$ cat src/rtl/if_id_fifo.sv
// IF/ID decoupling FIFO with predecode branch prediction for conditional branches and JAL.
// Optional macro IF_ID_BHT_EN replaces static backward-taken with a 2-bit saturating BHT.
module if_id_fifo #(
  parameter int ADDR_W    = 32,
  parameter int INST_W    = 32,
  parameter int DEPTH     = 4,
  parameter int BHT_IDX_W = 6
) (
  input  logic              clk,
  input  logic              rst,
  input  logic              flush,
  input  logic              if_valid,
  input  logic [ADDR_W-1:0] if_pc,
  input  logic [INST_W-1:0] if_inst,
  output logic              if_ready,
  output logic              pred_flag,
  output logic [ADDR_W-1:0] pred_tar_addr,
  input  logic              stall_id,
  output logic              id_valid,
  output logic [ADDR_W-1:0] id_pc,
  output logic [INST_W-1:0] id_inst,
  output logic              id_pred_taken,
  output logic [ADDR_W-1:0] id_pred_target,
  input  logic              ex_br_valid,
  input  logic [ADDR_W-1:0] ex_br_pc,
  input  logic              ex_br_taken
);

  localparam int PTR_W = (DEPTH > 1) ? $clog2(DEPTH) : 1;
  localparam int CNT_W = PTR_W + 1;
  localparam logic [CNT_W-1:0] DEPTH_C   = CNT_W'(DEPTH);
  localparam logic [6:0]       OP_BRANCH = 7'b1100011;
  localparam logic [6:0]       OP_JAL    = 7'b1101111;

  logic [ADDR_W-1:0] pc_mem_r    [DEPTH];
  logic [INST_W-1:0] inst_mem_r  [DEPTH];
  logic              taken_mem_r [DEPTH];
  logic [ADDR_W-1:0] tar_mem_r   [DEPTH];

  logic [PTR_W-1:0] wr_ptr_r;
  logic [PTR_W-1:0] rd_ptr_r;
  logic [CNT_W-1:0] count_r;

  logic              full_s;
  logic              empty_s;
  logic              accept_s;
  logic              push_s;
  logic              pop_s;
  logic              br_taken_s;
  logic signed [31:0] b_imm_s;
  logic signed [31:0] j_imm_s;
  logic              pred_flag_s;
  logic [ADDR_W-1:0] pred_tar_s;

  assign full_s   = (count_r == DEPTH_C);
  assign empty_s  = (count_r == {CNT_W{1'b0}});
  // Held low during reset so nothing is accepted or predicted.
  assign accept_s = !rst && !full_s;
  assign if_ready = accept_s;
  assign push_s   = if_valid && accept_s && !flush;
  assign pop_s    = !empty_s && !stall_id && !flush;

  assign b_imm_s = {{19{if_inst[31]}}, if_inst[31], if_inst[7], if_inst[30:25], if_inst[11:8], 1'b0};
  assign j_imm_s = {{11{if_inst[31]}}, if_inst[31], if_inst[19:12], if_inst[20], if_inst[30:21], 1'b0};

`ifdef IF_ID_BHT_EN
  logic [1:0]           bht_r [2**BHT_IDX_W];
  logic [BHT_IDX_W-1:0] rd_idx_s;
  logic [BHT_IDX_W-1:0] up_idx_s;
  logic                 unused_ex_s;

  assign rd_idx_s    = if_pc[BHT_IDX_W+1:2];
  assign up_idx_s    = ex_br_pc[BHT_IDX_W+1:2];
  // Reads see the registered counter, i.e. the pre-update value on a same-index collision.
  assign br_taken_s  = bht_r[rd_idx_s][1];
  assign unused_ex_s = ^{ex_br_pc[ADDR_W-1:BHT_IDX_W+2], ex_br_pc[1:0]};

  // Saturating counter training from resolved branches; flush leaves history intact.
  always_ff @(posedge clk) begin
    if (rst) begin
      for (int i = 0; i < 2**BHT_IDX_W; i++) begin
        bht_r[i] <= 2'b01;
      end
    end else if (ex_br_valid) begin
      if (ex_br_taken && (bht_r[up_idx_s] != 2'b11)) begin
        bht_r[up_idx_s] <= bht_r[up_idx_s] + 2'b01;
      end else if (!ex_br_taken && (bht_r[up_idx_s] != 2'b00)) begin
        bht_r[up_idx_s] <= bht_r[up_idx_s] - 2'b01;
      end
    end
  end
`else
  logic unused_ex_s;

  assign br_taken_s  = if_inst[31];
  assign unused_ex_s = ^{ex_br_valid, ex_br_pc, ex_br_taken};
`endif

  // Predecode of the incoming fetch word into a redirect request.
  always_comb begin
    pred_flag_s = 1'b0;
    pred_tar_s  = {ADDR_W{1'b0}};
    if (if_valid && accept_s) begin
      case (if_inst[6:0])
        OP_BRANCH: begin
          if (br_taken_s) begin
            pred_flag_s = 1'b1;
            pred_tar_s  = if_pc + ADDR_W'(b_imm_s);
          end else begin
            pred_flag_s = 1'b0;
          end
        end
        OP_JAL: begin
          pred_flag_s = 1'b1;
          pred_tar_s  = if_pc + ADDR_W'(j_imm_s);
        end
        default: begin
          pred_flag_s = 1'b0;
        end
      endcase
    end else begin
      pred_flag_s = 1'b0;
    end
  end

  assign pred_flag     = pred_flag_s;
  assign pred_tar_addr = pred_tar_s;

  // Pointer and occupancy tracking; flush outranks push and pop.
  always_ff @(posedge clk) begin
    if (rst || flush) begin
      wr_ptr_r <= {PTR_W{1'b0}};
      rd_ptr_r <= {PTR_W{1'b0}};
      count_r  <= {CNT_W{1'b0}};
    end else begin
      if (push_s) begin
        wr_ptr_r <= wr_ptr_r + PTR_W'(1);
      end
      if (pop_s) begin
        rd_ptr_r <= rd_ptr_r + PTR_W'(1);
      end
      case ({push_s, pop_s})
        2'b10:   count_r <= count_r + CNT_W'(1);
        2'b01:   count_r <= count_r - CNT_W'(1);
        default: count_r <= count_r;
      endcase
    end
  end

  // Entry payload storage; stale contents are masked by the empty check on read.
  always_ff @(posedge clk) begin
    if (push_s) begin
      pc_mem_r[wr_ptr_r]    <= if_pc;
      inst_mem_r[wr_ptr_r]  <= if_inst;
      taken_mem_r[wr_ptr_r] <= pred_flag_s;
      tar_mem_r[wr_ptr_r]   <= pred_tar_s;
    end
  end

  // Head entry presentation; an empty FIFO shows an all-zero bubble.
  always_comb begin
    id_valid       = 1'b0;
    id_pc          = {ADDR_W{1'b0}};
    id_inst        = {INST_W{1'b0}};
    id_pred_taken  = 1'b0;
    id_pred_target = {ADDR_W{1'b0}};
    if (!empty_s) begin
      id_valid       = 1'b1;
      id_pc          = pc_mem_r[rd_ptr_r];
      id_inst        = inst_mem_r[rd_ptr_r];
      id_pred_taken  = taken_mem_r[rd_ptr_r];
      id_pred_target = tar_mem_r[rd_ptr_r];
    end else begin
      id_valid = 1'b0;
    end
  end

endmodule

$ cat config.mk
export PLATFORM = ihp-sg13g2
export DESIGN_NAME = if_id_fifo
export DESIGN_NICKNAME = d
export VERILOG_FILES = /design/src/rtl/if_id_fifo.sv
export SDC_FILE = /design/constraint.sdc
export NUM_CORES = 1
export LEC_CHECK = 0
export BUFFER_PORTS_ARGS = -buffer_cell sg13g2_buf_1
export CAP_MARGIN = 25
export CORE_MARGIN = 17
export CORE_UTILIZATION = 24
export CTS_CLUSTER_DIAMETER = 60
export DETAILED_ROUTE_END_ITERATION = 10
export PLACE_DENSITY_LB_ADDON = 0.05
export RECOVER_POWER = 100
export SETUP_SLACK_MARGIN = 0.02
export SLEW_MARGIN = 20
export SYNTH_ARGS = -nofsm -noshare
export SYNTH_HDL_FRONTEND = slang
export SYNTH_SLANG_ARGS = --single-unit
$ cat constraint.sdc
create_clock -name clk -period 2.5 [get_ports clk]
set_input_delay 0 -clock clk [delete_from_list [all_inputs] [get_ports clk]]
set_output_delay 0 -clock clk [all_outputs]
set_load 0.05 [all_outputs]
* After elaboration in Yosys (flattened, before gate mapping) *
Memories as Yosys holds them, arrays and structs flattened. A register that Yosys moved wholly into a read port is not among the register bits.
Index checks and enable logic that the tools add are counted.

storage, ports and cells
  memories kept = 4
  word-level logic and storage cells = 53
  memory bits (writable) = 388
  bits in registers = 7
  bits of input ports = 103

memory list
  memory       words  width  read ports  clocked after memory_dff  write ports  line  source
  inst_mem_r   4      32     1           1                         1            36    logic [INST_W-1:0] inst_mem_r [DEPTH];
  pc_mem_r     4      32     1           1                         1            35    logic [ADDR_W-1:0] pc_mem_r [DEPTH];
  tar_mem_r    4      32     1           1                         1            38    logic [ADDR_W-1:0] tar_mem_r [DEPTH];
  taken_mem_r  4      1      1           1                         1            37    logic taken_mem_r [DEPTH];

cells by class
  reduce and logical (&&, ||, !) cells = 13
  mux-type cells = 22
  equal/unequal tests = 5
  add/subtract/negate cells = 6

operators with widths
  cell                   number
  $mux W32               5
  $add A32 B32 Y32       2
  $pmux W32 S2           1
  $mux W2                8
  $eq A7 B7 Y1 const B   2
  $mux W1                6
  $pmux W3 S2            1
  $logic_and A1 B1 Y1    5
  $logic_not A1 Y1       5
  $add A2 B1 Y2 const B  2
  $add A3 B1 Y3 const B  1
  $eq A3 B3 Y1 const B   1
  $logic_not A3 Y1       1
  $sub A3 B1 Y3 const B  1
  $eq A2 B1 Y1 const B   1
  $eq A2 B2 Y1 const B   1
  $pmux W1 S2            1
  $reduce_bool A2 Y1     1
  $logic_or A1 B1 Y1     1

* Longest topological paths before layout *
Gate-level depths: netlist of the first run.

  depth after elaboration = 7
  depth in mapped cells = 16

* Least setup slack after synthesis of the first run *
Ideal clock, no wire load.

  path kind = input to output
  start point = input if_pc[6]
  end point = output pred_tar_addr[23]
  arrival time = 1964 ps
  stages on the path = 13
  data required time = 2500 ps
  path slack = 536 ps
  cell sequence = buf_8 -> xor2_1 -> and3_1 -> and4_1 -> buf_2 -> o21ai_1 -> and4_1 -> buf_2 -> o21ai_1 -> buf_2 -> a221oi_1 -> a21o_1 -> nor4_1

on the way
  cells in the longest elaborated chain, start to end = 4

ends and longest elaborated chain
  item              line  source
  from (decl)       13    input logic [ADDR_W-1:0] if_pc,
  $add A32 B32 Y32  108   pred_tar_s = if_pc + ADDR_W'(b_imm_s);
  $mux W32          106   if (br_taken_s) begin
  $pmux W32 S2 *    104   case (if_inst[6:0])
  $mux W32 *        103   if (if_valid && accept_s) begin
  to (decl)         17    output logic [ADDR_W-1:0] pred_tar_addr,

Mark *: on every way between the ends. The rest lies on a longest branch, timed or not.

* Worst setup path in the final report of the first run *
  start point = input if_pc[1]
  end point = output pred_tar_addr[30]

Same word-level chain as after synthesis.

==> results of run 1 <==
per-layer routing:
| layer | wire length (um) | track usage (%) | up-vias | share of wire [%] |
|---|---|---|---|---|
| Metal1 | - | - | 8795 | - |
| Metal2 | 55790 | 16.47 | 7752 | 51 |
| Metal3 | 52590 | 12.72 | 126 | 48 |
| Metal4 | 716 | 0 | 4 | 0.66 |
| Metal5 | 24 | 0 | - | 0.022 |
logic make-up (layout without fill, tap and decap cells):
kind of cell	count (synthesis)	count (layout)	share of synthesized area (%)
other	1	397	0.01812
DFF	397	397	48.55
buffers and inverters	291	728	5.907
xor gates and xnor gates	63	63	2.283
and+or+nand+nor	571	571	12.70
muxes	399	399	22.91
AOI/OAI and AO/OA	310	310	7.630
per-stage QoR:
| stage | worst slack (ps) | util [%] |
|---|---|---|
| 3_3_place_gp | 96.05 | 27.30 |
| 5_1_grt | 9.985 | 30.62 |
| 6_report | 208.3 | 30.62 |
| 4_1_cts | 54.31 | 30.87 |
| 3_5_place_dp | 96.82 | 27.30 |
| 2_1_floorplan | 536.4 | - |
layout by cell type, fill, tap and decap left out, types with 6 or more instances in the layout:
master,n
nor2b_1,109
and2_1,29
buf_1,450
or2_1,25
a221oi_1,21
buf_16,101
mux2_1,302
mux4_1,97
tiehi,397
buf_2,32
or4_1,8
nor4_1,13
buf_8,23
inv_4,10
buf_4,6
o21ai_1,178
nor2_1,72
and3_1,19
nand3b_1,6
nand2b_1,15
inv_1,48
a21o_1,22
a21oi_1,62
nor3_1,28
xor2_1,28
a22oi_1,25
dfrbpq_1,397
inv_2,15
dlygate4sd3_1,42
nand3_1,33
xnor2_1,35
nor2_2,8
nand2_1,167
nand4_1,17
how the worst min path moves through the flow:
stage | from | to | slack, ps
2_1_floorplan | rst | if_ready | 130
3_3_place_gp | if_inst[4] | inst_mem_r[3][4] | 250
3_5_place_dp | if_inst[6] | inst_mem_r[3][6] | 260
4_1_cts | if_inst[28] | inst_mem_r[1][28] | 2
5_1_grt | if_inst[28] | inst_mem_r[1][28] | 30
6_report | if_pc[7] | pc_mem_r[0][7] | 80
repair_timing:
item	CTS	global route
setup buffers	0	8
setup endpoints to repair	0	19
hold endpoints to repair	145	0
hold buffers	42	0
resized for setup	0	15
area by class of cell:
class / instances / area, um2 / share of cell area [%]
clock buffers: 115 / 4912 / 9.720
clock inverters: 39 / 290.3 / 0.5745
inverters: 34 / 188.7 / 0.3734
multi-input cells: 1343 / 18250 / 36.13
repair buffers: 540 / 4556 / 9.016
flip-flops and latches: 397 / 19450 / 38.49
tie cells: 397 / 2881 / 5.702
worst max-delay path, cell delays in order:
cell and delay (ps):
buf_1 140, a21oi_1 120, a221oi_1 130, o21ai_1 130, buf_1 230, or2_1 150, nand4_1 300, buf_1 190
a21oi_1 120, a221oi_1 110, mux2_1 190, or2_1 120, o21ai_1 40, buf_1 140, buf_4 160
power breakdown:
group	switching, W	total (W)	internal (W)
logic	0.000755	0.00145	0.000698
clock network	0.00267	0.00902	0.00634
registers	0.000134	0.00928	0.00915
sequential cells by signal, summed over array words and instances, names as in the netlist, named ones only:
name / cells
taken_mem_r: 4
count_r: 3
rd_ptr_r: 2
pc_mem_r: 128
inst_mem_r: 128
tar_mem_r: 128
wr_ptr_r: 2
==> results.py, run 1 <==
metrics = {
    "min_path": {
        "whs_path_depth": 3,
        "hold_class": "in2reg",
    },
    "logic_synthesis": {
        "synth.most_common_cell": "dfrbpq_1",
        "synthFlopType": "dfrbpq_1",
        "ys_types": 37,
        "ys_warn_count": 1,
        "synthCells": 2032,
        "synth.top_cell.area_share_pct": 48.55,
        "synth_area_per_cell_um2": 19.71,
        "ys_ff_latch": 397,
        "ys_top_cells_by_count": "dfrbpq_1, mux2_1, buf_1",
        "synth_area_leader_cell": "dfrbpq_1",
        "synth.area.top_cells": "dfrbpq_1, mux2_1, mux4_1, o21ai_1, buf_1",
        "synth_area_um2": 40060,
        "seq_area_frac_synth_pct": 48.55,
    },
    "sta": {
        "period_share_pct": 91.67,
        "finalSetupTns_ps": 0,
        "slew_headroom_pct": 81.16,
        "rsz0062_at_grt": "yes",
        "finalClockSkew_ps": 11.51,
        "worstMarginPinSlew_ps": 472.3,
        "fin_crit_ps": 2292,
        "drv_fanout": 1,
        "setup_viol_count_final": 0,
        "hold_viol_final": 0,
        "slew_viol_final": 0,
        "max_freq_mhz": 436.4,
        "holdWs_ps": 76.44,
    },
    "status": {
        "violations": "fanout limit",
        "outcome": "finished with violations",
    },
    "finish": {
        "final_layout_size_suffix_gt1_share_pct": 7.295,
        "finalNonFillerCells": 2865,
        "syn_to_final_growth_pct": 26.15,
        "fill_cells": 10900,
        "fin_area_um2": 50530,
        "n_antenna_cell": 0,
        "final_net_count": 2912,
    },
    "die": {
        "die_h_um": 442.5,
        "die_x_um": 442.5,
        "rows": 107,
        "start_util_pct": 24.27,
        "io-pin-count": 235,
        "core_um2": 165000,
        "die-area_um2": 195800,
        "taps": 0,
    },
    "global_routing": {
        "grt_usage_pct": 7.223,
        "grt_pass1_wl_um": 156200,
        "grt-ovfl-total": 0,
        "antenna_found_initial": 2,
        "grt_pass1_vias": 18330,
        "grt_max_degree": 17,
    },
    "setup_path": {
        "worst_r2r_startpoint": "count_r[0]",
        "cp_data_required_time_ps": 2500,
        "r2r_end": "tar_mem_r[0][31]",
        "r2r_slack_ps": 380,
        "cp_max_fo": 8,
        "cp-end-kind": "output pin",
        "crit_end": "pred_tar_addr[30]",
        "reg2reg_depth": 9,
        "crit_start": "if_pc[1]",
        "crit_type": "in2out",
        "cp.arrival_ps": 2290,
        "crit_path_start_kind": "input port",
    },
    "detailed_routing": {
        "route.vias.total": 16680,
        "wirelength_um": 109100,
        "drt-wirelength-per-cell_um": 38.09,
        "vias_per_cell": 5.821,
        "ant_nets": 0,
        "post-route-drc-count": 0,
        "dr.pass1.iters": 4,
        "drt_iter0_drc": 634,
    },
    "clocking": {
        "cts_buffer_depth": 3,
        "root_buffer": "buf_16",
        "path_clk_slew_ps": 20,
        "cts.sinks": 397,
        "clock_latency_ps": 350,
        "cts_inserted_buffers": 96,
        "htreeDepth": 4,
        "cts_tree": "done",
    },
    "placement": {
        "dp.cells": 2662,
        "globalplace.congestion": 0.4858,
        "port_buffers": 200,
        "dp_hpwl_um": 86940,
        "placed_area_um2": 45050,
    },
    "job": {
        "cap_viol_max_count": 0,
    },
    "power": {
        "peakVddDrop_v": 0.007189,
        "power_density_nw_per_um2": 390.8,
        "total_power_w": 0.01975,
        "cellLeakagePower_nw": 7429,
    },
}
(Power assumes the default switching activity.)
==> inputs of run 2 (changes only) <==
--- a/config.mk
+++ b/config.mk
@@ -13,6 +13,7 @@
 export DETAILED_ROUTE_END_ITERATION = 10
 export PLACE_DENSITY_LB_ADDON = 0.05
 export RECOVER_POWER = 100
+export REMOVE_ABC_BUFFERS = 1
 export SETUP_SLACK_MARGIN = 0.02
 export SLEW_MARGIN = 20
 export SYNTH_ARGS = -nofsm -noshare
==> run 2 against run 1 <==
  * The flow still finishes with violations (fanout limit)
  * Utilization increased by 0.43 points
  * Cell area increased by 1.4%
  * Highest routed layer is now Metal4
  * Combinational power about the same
  * Hold slack got worse by 19 ps
  * Clock-buffer cell count increased by 12
  * Power increased by 4.0%
  * Largest cell class unchanged
  * Sequential share of layout area decreased by 0.53 points
==> results.py, run 2 (synthesis gave the netlist of run 1 again) <==
metrics = {
    "setup_path": {
        "cp_data_required_time_ps": 2500,
        "crit_type": "in2out",
        "cp_slowest_cell": "dlygate4sd3_1",
        "worst-path-stages": 14,
        "r2r_slack_ps": 300,
        "worst_r2r_startpoint": "count_r[0]",
        "worst-path-buf-inv": 5,
        "cp-end-kind": "output pin",
        "cp_cell_sequence": "dlygate4sd3_1 > a22oi_1 > nor3_2 > o21ai_1 > nand4_1 > a221oi_1 > buf_2 > nor2_2 > a221oi_1 > a21o_1 > buf_1 > nor4_2 > buf_1 > buf_8",
        "crit_path_start_kind": "input port",
        "slowest_delay_ps": 490,
        "r2r_end": "inst_mem_r[2][6]",
        "reg2reg_depth": 10,
        "cpLargestDelayFamily": "compound AO/OA/AOI/OAI gates",
        "cp.arrival_ps": 2290,
        "cp_max_fo": 6,
    },
    "sta": {
        "finalSetupTns_ps": 0,
        "slew_headroom_pct": 82.56,
        "hold_viol_final": 0,
        "fin_crit_ps": 2293,
        "setup_viol_count_final": 0,
        "period_share_pct": 91.71,
        "slew_viol_final": 0,
        "rsz0062_at_grt": "yes",
        "max_freq_mhz": 436.1,
        "drv_fanout": 1,
        "worstMarginPinSlew_ps": 437.4,
        "finalClockSkew_ps": 11.54,
    },
    "min_path": {
        "hp-start": "if_pc[12]",
        "worstHoldEndpoint": "pc_mem_r[0][12]",
        "whs_path_depth": 3,
        "hold_class": "in2reg",
    },
    "clocking": {
        "cts_inserted_buffers": 98,
        "clock_latency_ps": 350,
        "cts_buffer_depth": 3,
        "cts.sinks": 397,
        "root_buffer": "buf_16",
        "path_clk_slew_ps": 20,
        "cts_tree": "done",
        "htreeDepth": 4,
    },
    "detailed_routing": {
        "dr_wl_metal3_um": 51950,
        "drt-wirelength-per-cell_um": 36.96,
        "wirelength_um": 106500,
        "drt_iter0_drc": 672,
        "wl_metal4_um": 1101,
        "wl_metal2_um": 53420,
        "post-route-drc-count": 0,
        "vias_per_cell": 5.798,
        "route.vias.total": 16700,
        "dr.pass1.iters": 4,
        "ant_nets": 0,
    },
    "global_routing": {
        "grt_pass1_vias": 18210,
        "antenna_found_initial": 0,
        "grt-ovfl-total": 0,
        "grt_max_degree": 17,
        "grt_pass1_wl_um": 152100,
        "grt_usage_pct": 7.002,
    },
    "finish": {
        "n_antenna_cell": 0,
        "final_cell_mix": "buf_1, dfrbpq_1, tiehi",
        "final_net_count": 2913,
        "final_common_cell": "buf_1",
        "syn_to_final_growth_pct": 27.93,
        "reg.largest.list": "inst_mem_r x128, pc_mem_r x128, tar_mem_r x128",
        "fin_area_um2": 51240,
        "final_layout_size_suffix_gt1_share_pct": 8.365,
    },
    "placement": {
        "port_buffers": 200,
        "globalplace.congestion": 0.4812,
        "dp_hpwl_um": 82370,
        "placed_area_um2": 44940,
    },
    "power": {
        "p_int_w": 0.01687,
        "power_density_nw_per_um2": 401.0,
        "peakVddDrop_v": 0.02365,
        "p_comb_share_pct": 7.0,
        "switching_share_pct": 17.86,
        "total_power_w": 0.02055,
        "p_switching_w": 0.003670,
        "pwr-share-clk_pct": 47.8,
        "cellLeakagePower_nw": 7417,
        "pwr-share-seq_pct": 45.2,
    },
    "status": {
        "outcome": "finished with violations",
        "violations": "fanout limit",
    },
    "die": {
        "io-pin-count": 235,
        "die_h_um": 442.5,
        "die_x_um": 442.5,
        "core_um2": 165000,
        "die-area_um2": 195800,
        "taps": 0,
        "rows": 107,
        "start_util_pct": 24.27,
    },
    "job": {
        "cap_viol_max_count": 0,
    },
}
run 2: tightest hold or removal path, stage by stage:
cell	delay [ps]
buf_1	100
buf_1	140
mux2_1	130
run 2: area by class of cell:
| type | instances | area, um2 |
|---|---|---|
| clock buffers | 127 | 5456 |
| clock inverters | 44 | 297.6 |
| fillers | 10820 | 113800 |
| inverters | 34 | 188.7 |
| multi-input cells | 1343 | 18290 |
| flip-flops and latches | 397 | 19450 |
| tie cells | 397 | 2881 |
| repair buffers | 539 | 4676 |
run 2: worst max-delay path by stage:
stage	startpoint	end	slack, ps
floorplan	count_r[0]	inst_mem_r[2][0]	-1820
global placement	if_inst[6]	tar_mem_r[0][9]	40
detailed placement	if_inst[6]	tar_mem_r[2][9]	80
CTS	if_inst[18]	pred_tar_addr[25]	30
global route	if_pc[6]	pred_tar_addr[16]	10
finish	if_inst[18]	pred_tar_addr[23]	210
run 2: repair_timing:
action / in CTS / in global routing
gates cloned: 0 / 0
endpoints found under the hold margin: 139 / 1
pin swaps: 0 / 12
gates resized for setup: 1 / 14
hold buffers: 41 / 1
setup buffers: 0 / 9
endpoints found under the setup margin: 6 / 19
run 2: layer usage:
metal	track usage, %	vias to the layer above	part of all wire, %
Metal2	15.64	7743	50
Metal1	-	8796	-
Metal3	12.57	165	49
Metal4	0.02756	0	1.0
Metal5	0	-	0
run 2: stage by stage:
| step | worst slack [ps] | std cells | util, % | hold slack (ps) |
|---|---|---|---|---|
| finish | 207.2 | 2881 | 31.05 | 57.81 |
| detailed placement | 79.32 | 2662 | 27.24 | 231.0 |
| global placement | 39.56 | 2662 | 27.24 | 233.6 |
| CTS | 25.94 | 2874 | 31.13 | 3.538 |
| floorplan | -1817 | 2171 | - | 129.2 |
| global route | 12.18 | 2881 | 31.05 | 4.027 |
run 2: power groups by stage:
stage          registers (W)  logic (W)  clock network, W
2_1_floorplan        0.00930   0.000997                 0
3_3_place_gp         0.00934    0.00140                 0
3_5_place_dp         0.00935    0.00141                 0
4_1_cts              0.00928    0.00146           0.00994
5_1_grt              0.00931    0.00160            0.0103
6_report             0.00928    0.00145           0.00982
